`config.mk`:
```
export PLATFORM = ihp-sg13g2
export DESIGN_NAME = instr_fetch_unit
export DESIGN_NICKNAME = d
export VERILOG_FILES = /design/src/rtl/instr_fetch_unit.sv
export SDC_FILE = /design/constraint.sdc
export NUM_CORES = 1
export LEC_CHECK = 0
export BUFFER_PORTS_ARGS = -buffer_cell sg13g2_buf_2
export CORE_MARGIN = 24
export CORE_UTILIZATION = 50
export CTS_CLUSTER_SIZE = 8
export DETAILED_ROUTE_END_ITERATION = 10
export PLACE_DENSITY = 0.82
export SLEW_MARGIN = 20
export SYNTH_ARGS = -nofsm -noshare
export SYNTH_HDL_FRONTEND = slang
export SYNTH_SLANG_ARGS = --single-unit
```
`constraint.sdc`:
```
create_clock -name clk -period 3.85 [get_ports clk]
set_clock_uncertainty 0.15 [all_clocks]
set_input_delay 0.5775 -clock clk [delete_from_list [all_inputs] [get_ports clk]]
set_output_delay 0.5775 -clock clk [all_outputs]
set_load 0.02 [all_outputs]
```
`src/rtl/instr_fetch_unit.sv`:
```
// Instruction fetch unit: owns the fetch PC, runs the single-outstanding req/ack
// handshake to instruction memory and buffers fetched words in a small prefetch queue.
module instr_fetch_unit #(
  parameter logic [31:0] RESET_PC = 32'h0000_3000,
  parameter int          DEPTH    = 2
) (
  input  logic        clk,
  input  logic        rst,
  output logic        imem_req,
  output logic [31:0] imem_addr,
  input  logic        imem_ack,
  input  logic [31:0] imem_rdata,
  output logic [31:0] instr_out,
  output logic [31:0] instr_pc,
  output logic        instr_valid,
  input  logic        instr_ready,
  input  logic        redirect,
  input  logic [31:0] redirect_pc
);
  localparam int PTR_W = (DEPTH > 1) ? $clog2(DEPTH) : 1;
  localparam int CNT_W = $clog2(DEPTH + 1);
  localparam logic [CNT_W-1:0] FULL = CNT_W'(DEPTH);

  typedef enum logic [1:0] {IDLE, WAIT, DRAIN} state_t;

  state_t            state_q, state_d;
  logic              req_q;
  logic [31:0]       fetch_pc_q, fetch_pc_d;
  logic [31:0]       addr_q, addr_d;
  logic [CNT_W-1:0]  count_q, count_d;
  logic [PTR_W-1:0]  rd_ptr_q, rd_ptr_d;
  logic [PTR_W-1:0]  wr_ptr_q, wr_ptr_d;
  logic [31:0]       instr_q [DEPTH];
  logic [31:0]       pc_q    [DEPTH];
  logic              push;
  logic              pop;

  // Fetch FSM: an ack arriving in IDLE is a protocol error and has no effect.
  always_comb begin
    state_d = state_q;
    addr_d  = addr_q;
    push    = 1'b0;
    case (state_q)
      IDLE: begin
        if (!redirect && (count_q < FULL)) begin
          state_d = WAIT;
          addr_d  = fetch_pc_q;
        end
      end
      WAIT: begin
        if (imem_ack) begin
          state_d = IDLE;
          push    = !redirect;
        end else if (redirect) begin
          state_d = DRAIN;
        end
      end
      DRAIN: begin
        if (imem_ack) state_d = IDLE;
      end
      default: state_d = IDLE;
    endcase
  end

  always_comb begin
    fetch_pc_d = fetch_pc_q;
    if (redirect)  fetch_pc_d = redirect_pc & ~32'h0000_0003;
    else if (push) fetch_pc_d = fetch_pc_q + 32'd4;
  end

  // Queue bookkeeping: a redirect wipes the queue and cancels any same-cycle push or pop.
  assign pop = (count_q != '0) && instr_ready && !redirect;

  always_comb begin
    count_d  = count_q;
    rd_ptr_d = rd_ptr_q;
    wr_ptr_d = wr_ptr_q;
    if (redirect) begin
      count_d  = '0;
      rd_ptr_d = '0;
      wr_ptr_d = '0;
    end else begin
      if (push) wr_ptr_d = wr_ptr_q + PTR_W'(1);
      if (pop)  rd_ptr_d = rd_ptr_q + PTR_W'(1);
      if (push && !pop)      count_d = count_q + CNT_W'(1);
      else if (pop && !push) count_d = count_q - CNT_W'(1);
    end
  end

  always_ff @(posedge clk or posedge rst) begin
    if (rst) begin
      state_q    <= IDLE;
      req_q      <= 1'b0;
      fetch_pc_q <= RESET_PC;
      addr_q     <= RESET_PC;
      count_q    <= '0;
      rd_ptr_q   <= '0;
      wr_ptr_q   <= '0;
    end else begin
      state_q    <= state_d;
      req_q      <= (state_d != IDLE);
      fetch_pc_q <= fetch_pc_d;
      addr_q     <= addr_d;
      count_q    <= count_d;
      rd_ptr_q   <= rd_ptr_d;
      wr_ptr_q   <= wr_ptr_d;
    end
  end

  always_ff @(posedge clk or posedge rst) begin
    if (rst) begin
      for (int i = 0; i < DEPTH; i++) begin
        instr_q[i] <= '0;
        pc_q[i]    <= '0;
      end
    end else if (push) begin
      instr_q[wr_ptr_q] <= imem_rdata;
      pc_q[wr_ptr_q]    <= addr_q;
    end
  end

  assign imem_req    = req_q;
  assign imem_addr   = addr_q;
  assign instr_valid = (count_q != '0);
  assign instr_out   = instr_q[rd_ptr_q];
  assign instr_pc    = pc_q[rd_ptr_q];

endmodule
```
==> summary.md, run 1 <==
| Metric | Value |
|---|---|
| Hold WS | `0.164 ns` |
| RSZ-0062 raised after global routing | `false` |
| R2r setup slk | `1.68 ns` |
| Final setup viols | `0` |
| Dpl hpwl | `roughly 23000 µm` |
| Layout Nets | `between 900 and 1000` |
| Share of cells above drive strength 1 | `between 20% and 30%` |
| Synth warn | `1` |
| Setup TNS | `0 ns` |
| Post-synthesis sequential element count | `roughly 190` |
| Tcrit/Tclk final | `between 60% and 70%` |
| CP Data Required Time | `around 3.1 ns` |
| Overall die width | `roughly 220 µm` |
| Remaining antenna violation count after routing | `0` |
| GRT Total Usage | `7.58%` |
| Post-CTS setup buffer count | `0` |
| CTS Hold Bufs | `0` |
| Hold Path Class | `reg2reg` |
| # DRC | `0` |
| Initial antenna violation count | `0` |
| Critical R2R Launch | `state_q[0]` |
| CP startpoint kind | `flip-flop` |
| Final RePlAce weighted congestion | `between 0.5 and 0.6` |
| Crit path arrival time | `1.79 ns` |
| Rel. slew slack | `about four fifths` |
| Status | `complete, but fails checks` |
| Seq/Total Area, Yosys | `~60%` |
| Placement Rows | `45` |
| Reg2Reg Depth | `5` |
| Worst Hold End | `instr_q[44]` |
| Wire per inst | `32.8 µm` |
| FF-to-FF End | `instr_q[50]` |
| Syn Std Cell Area | `between 15000 and 20000 µm²` |
| Largest net degree at the start of global routing | `17` |
| First-pass GRT wire length | `roughly 44000 µm` |
| Max-fanout violation count | `1` |
| I/O Pins | `roughly 170` |
| Die ar. | `roughly 50000 µm²` |
| Max Fclk | `0.398 GHz` |
| P per Cell Area | `roughly 350 nW/µm²` |
| VDD IR max | `5140 µV` |
| Slew at the pin closest to its max-slew limit | `0.505 ns` |
| Failing checks | `max-fanout violations` |
| Num CTS Buffers | `49` |
| Initial Utilization | `~52%` |
| Worst-skew pair later-pin latency | `between 0.3 and 0.4 ns` |
| Commonest non-fill, non-tap cells in the layout | `mux2_1, dfrbpq_1, buf_2` |
| Clk slew on worst S/H paths | `0.03 ns` |
| Max-slew violations | `0` |
| Synth Instances | `637` |
| Drt pass-1 iters | `4` |
| Hold path start | `instr_q[44]` |
| CP endpoint kind | `output pin` |
| Vias in the first global route | `between 6000 and 7000` |
| Drt initial violations | `around 270` |
| DR vias | `5442` |
| Clock Tree Buf Depth | `3` |
| DR vias/cell | `slightly above 6` |
| Die Y | `between 200 and 250 µm` |
| Setup CP Type | `reg2out` |
| Clock Sinks | `between 150 and 200` |
| Core Region | `between 20000 and 30000 µm²` |
| Max_cap viols | `0` |
| Final hold vios | `0` |
| Routed WL | `28900 µm` |
| Leakage | `~850 nW` |
| Post-CTS sizing | `0` |
| Dominant synthesized flop cell | `dfrbpq_1` |
| Avg Inst Size Synth | `24.3 µm²` |
| Area Overhead vs Synth | `20.5%` |
| Commonest non-fill, non-tap cell in the layout | `mux2_1` |
| CP max FO | `8` |
| Ant diodes | `0` |
| GRT overflow | `0` |
| N_taps | `0` |
| Yosys cell types | `27` |
| Port bufs | `160` |
| CTS tree | `built` |
| Htree depth | `5` |
| CTS root buf | `buf_8` |
| Worst hold path depth | `1` |
| Fin crit period | `between 2 and 3 ns` |
sequential cells by signal, summed over array words and instances (netlist names):
signal,flops
count_q,2
fetch_pc_q,30
imem_addr,30
imem_req,1
instr_q,64
pc_q,60
rd_ptr_q,1
state_q,2
wr_ptr_q,1
cell families after synthesis:
kind of cell | synth area share, %
buffers and inverters | 2.62
muxes | 25.3
AOI/OAI and AO/OA | 2.00
xor gates and xnor gates | 3.00
and+or+nand+nor | 6.66
DFF | 60.4
other | 0.0468
stage by stage:
stage | setup WS, ns | instance area, µm² | total power, mW | utilization (%) | std cells
2_1_floorplan | 1.27 | 15500 | 4.28 | - | 640
3_3_place_gp | 1.24 | 17200 | 4.70 | 57.4 | 831
3_5_place_dp | 1.22 | 17200 | 4.73 | 57.4 | 831
4_1_cts | 1.27 | 18700 | 6.56 | 62.5 | 881
5_1_grt | 1.21 | 18700 | 6.75 | 62.5 | 881
6_report | 1.34 | 18700 | 6.51 | 62.5 | 881
where the power goes:
group	switching [mW]	internal, mW	total, mW
Combinational	0.502	0.581	1.08
Clock	0.582	1.23	1.81
Sequential	0.220	3.39	3.61
Total	1.30	5.21	6.51
worst max-delay path: stages, from the launching register on:
cell      delay [ns]
dfrbpq_1        0.34
buf_2           0.22
buf_1           0.25
buf_1           0.28
mux2_1          0.22
buf_2           0.10
cell usage after synthesis (5+ instances only):
cell type    n  area [µm²]
and2_1       7        63.5
buf_1       30         218
buf_2       13         118
dfrbpq_1   191        9360
inv_1        5        27.2
mux2_1     216        3920
nand2_1     40         290
nand2b_1     5        45.4
nand3_1     12         109
nand4_1      8        87.1
nor2_1       8        58.1
nor2b_1      8        72.6
nor4_1       5        54.4
o21ai_1     30         272
xnor2_1     11         160
xor2_1      21         305
metal layers:
layer / share of wire [%] / GRT usage [%] / wire length [µm] / vias up
Metal4: 2.1 / 0.190 / 599 / 2
Metal2: 52 / 18.2 / 15100 / 2498
Metal1: - / - / - / 2876
Metal3: 46 / 12.5 / 13200 / 66
Metal5: 0 / 0 / 0 / -
final cells by class:
cell class                      instances  area (µm²)
Fill cell                            1393       11200
Sequential cell                       191        9360
Multi-Input combinational cell        394        5730
Timing Repair Buffer                  237        2020
Clock buffer                           49        1500
Inverter                                5        29.0
Tie cell                                4        29.0
Clock inverter                          1        5.44
worst max-delay path by stage:
stage,slack (ns),startpoint,cells past startpoint,end
CTS,1.27,rd_ptr_q,5,instr_out[5]
detailed placement,1.22,imem_ack,6,instr_q[50]
floorplan,1.27,rst,1,count_q[0]
global placement,1.24,imem_ack,6,instr_q[56]
global route,1.21,rd_ptr_q,5,instr_out[5]
finish,1.34,rd_ptr_q,5,instr_out[5]
(Power assumes the default switching activity.)
==> run 2, diff against run 1 <==
--- a/config.mk
+++ b/config.mk
@@ -7,10 +7,10 @@
 export LEC_CHECK = 0
 export BUFFER_PORTS_ARGS = -buffer_cell sg13g2_buf_2
 export CORE_MARGIN = 24
-export CORE_UTILIZATION = 50
+export CORE_UTILIZATION = 56
 export CTS_CLUSTER_SIZE = 8
 export DETAILED_ROUTE_END_ITERATION = 10
-export PLACE_DENSITY = 0.82
+export PLACE_DENSITY = 0.86
 export SLEW_MARGIN = 20
 export SYNTH_ARGS = -nofsm -noshare
 export SYNTH_HDL_FRONTEND = slang
==> constraint.sdc (replaced) <==
create_clock -name clk -period 2.6 [get_ports clk]
set_clock_uncertainty 0.15 [all_clocks]
set_input_delay 0.39 -clock clk [delete_from_list [all_inputs] [get_ports clk]]
set_output_delay 0.39 -clock clk [all_outputs]
set_load 0.02 [all_outputs]
==> run 2 against run 1 <==
  * The flow still finishes with violations (max-fanout violations)
  * Combinational power grew 50%
  * Power grew 49%
  * Clock power grew 50%
  * Worst setup slack lost 0.81 ns
  * Register-to-register slack lost 0.99 ns
  * Final area is essentially flat
  * Global-route usage grew 1.0 points
  * First-iteration DRC count shrank 3.7%
  * Core utilization grew 6.7 points
  * Hold slack lost 0.14 ns
  * Sequential power grew 48%
==> summary.md, run 2 (synthesis gave the netlist of run 1 again) <==
| Metric | Value |
|---|---|
| Status | `complete, but fails checks` |
| Failing checks | `max-fanout violations` |
| First-pass GRT wire length | `~45000 µm` |
| Port bufs | `160` |
| GRT overflow | `0` |
| Die ar. | `45900 µm²` |
| VDD IR max | `around 4800 µV` |
| N_taps | `0` |
| Crit path cell chain | `buf_1, buf_1, mux2_1, buf_2` |
| Vias in the first global route | `6112` |
| Int Power | `around 7.7 mW` |
| CP endpoint kind | `output pin` |
| Share of cells above drive strength 1 | `approximately a quarter` |
| Core Region | `roughly 27000 µm²` |
| Fin worst setup slack | `approximately 0.53 ns` |
| Clock Tree Buf Depth | `3` |
| Final RePlAce weighted congestion | `around 0.54` |
| Slew at the pin closest to its max-slew limit | `~0.47 ns` |
| Htree depth | `5` |
| CTS root buf | `buf_8` |
| Layout Nets | `around 950` |
| Power share of the combinational group | `about 17%` |
| CP Data Required Time | `about 2 ns` |
| Top Registers | `instr_q x64, pc_q x60` |
| Max-slew violations | `0` |
| Max Fclk | `slightly below 0.5 GHz` |
| Num CTS Buffers | `49` |
| Largest net degree at the start of global routing | `17` |
| CP max stage cell | `dfrbpq_1` |
| Clock power frac | `approximately 28%` |
| Max reg flops | `64` |
| CP startpoint kind | `flip-flop` |
| Wire per inst | `33.8 µm` |
| Die Y | `approximately 210 µm` |
| Max_cap viols | `0` |
| Fin cells | `roughly 900` |
| Fin crit period | `around 2.1 ns` |
| Ant diodes | `0` |
| Overall die width | `around 210 µm` |
| Final setup viols | `0` |
| CP peak stage delay | `between 0.3 and 0.4 ns` |
| Area Overhead vs Synth | `20.5%` |
| Clock Sinks | `around 190` |
| P per Cell Area | `~520 nW/µm²` |
| Remaining antenna violation count after routing | `0` |
| Initial antenna violation count | `0` |
| Drt pass-1 iters | `4` |
| Commonest non-fill, non-tap cell in the layout | `mux2_1` |
| Share of power burned in registers | `55.3%` |
| R2r setup slk | `0.69 ns` |
| Dpl hpwl | `between 20000 and 25000 µm` |
| Dpl cells | `831` |
| Routed WL | `between 20000 and 30000 µm` |
| Crit path arrival time | `~1.5 ns` |
| Setup WS pre-CTS | `between 0.5 and 0.6 ns` |
| CTS tree | `built` |
| # DRC | `0` |
| GRT Total Usage | `under 10%` |
| Rel. slew slack | `approximately four fifths` |
| Leakage | `just under 700 nW` |
| RSZ-0062 raised after global routing | `false` |
| Placement Rows | `between 40 and 50` |
| Clk slew on worst S/H paths | `0.03 ns` |
| Fin util | `a little under 70%` |
| Post-CTS sizing | `0` |
| Switching share of total power | `20.4%` |
| Max-fanout violation count | `1` |
| CP max FO | `8` |
| Setup CP Type | `reg2out` |
| CTS Hold Bufs | `0` |
| Hold Path Class | `in2reg` |
| Sw power | `a little under 2 mW` |
| I/O Pins | `167` |
| Post-CTS setup buffer count | `0` |
| DR vias/cell | `6.32` |
| Commonest non-fill, non-tap cells in the layout | `mux2_1, dfrbpq_1, buf_2` |
| Setup TNS | `0 ns` |
| Initial Utilization | `a little under three fifths` |
| Tcrit/Tclk final | `about four fifths` |
| Largest reg by FF count | `instr_q` |
| Worst-skew pair later-pin latency | `between 0.3 and 0.4 ns` |
| DR vias | `around 5600` |
| Final hold vios | `0` |
| Drt initial violations | `about 260` |
| CP dominant cell by count | `buf_1` |
[run 2: cell count changes in the layout (fill, tap and decap cells not counted)]
| cell | before | now |
|---|---|---|
| buf_2 | 163 | 165 |
| buf_1 | 74 | 72 |
[run 2: power groups by stage]
stage / Clock (mW) / Combinational, mW / Sequential, mW
finish: 2.71 / 1.62 / 5.36
global route: 2.85 / 1.74 / 5.43
CTS: 2.73 / 1.65 / 5.37
detailed placement: 0 / 1.64 / 5.39
global placement: 0 / 1.60 / 5.34
floorplan: 0 / 1.00 / 5.33
[run 2: layout make-up]
cell class | instances | area [µm²]
clock buffers | 49 | 1500
clock inverters | 1 | 5.44
fillers | 1101 | 8320
inverters | 5 | 29.0
multi-input cells | 394 | 5730
flip-flops and latches | 191 | 9360
tie cells | 4 | 29.0
repair buffers | 237 | 2020
[run 2: critical path: cells and delay by family, from the launching register on]
family,cells,cell delay (ns)
muxes,1,0.22
buffers and inverters,3,0.60
DFF,1,0.35
[run 2: metrics by stage]
stage | total power, mW | hold slack (ns) | area, µm²
finish | 9.69 | 0.0258 | 18700
global route | 10.0 | 0.00452 | 18700
CTS | 9.75 | 0.0100 | 18700
detailed placement | 7.03 | 0.151 | 17200
global placement | 6.94 | 0.151 | 17200
floorplan | 6.33 | 0.130 | 15500
[run 2: final timing paths]
path	from	endpoint	cells past startpoint
setup / recovery	rd_ptr_q	instr_out[28]	4
hold / removal	imem_ack	state_q[1]	2
setup reg to reg	state_q[0]	instr_q[40]	5
hold reg to reg	fetch_pc_q[12]	imem_addr[12]	2
max in group asynchronous	rst	pc_q[18]	5
min in group asynchronous	rst	instr_q[49]	3
[run 2: layer usage]
layer,global-route usage [%],wire (µm),vias up,part of all wire [%]
Metal1,-,-,2881,-
Metal2,21.6,15800,2597,53
Metal3,13.7,13400,87,45
Metal4,0.0678,672,0,2.3
Metal5,0,0,-,0
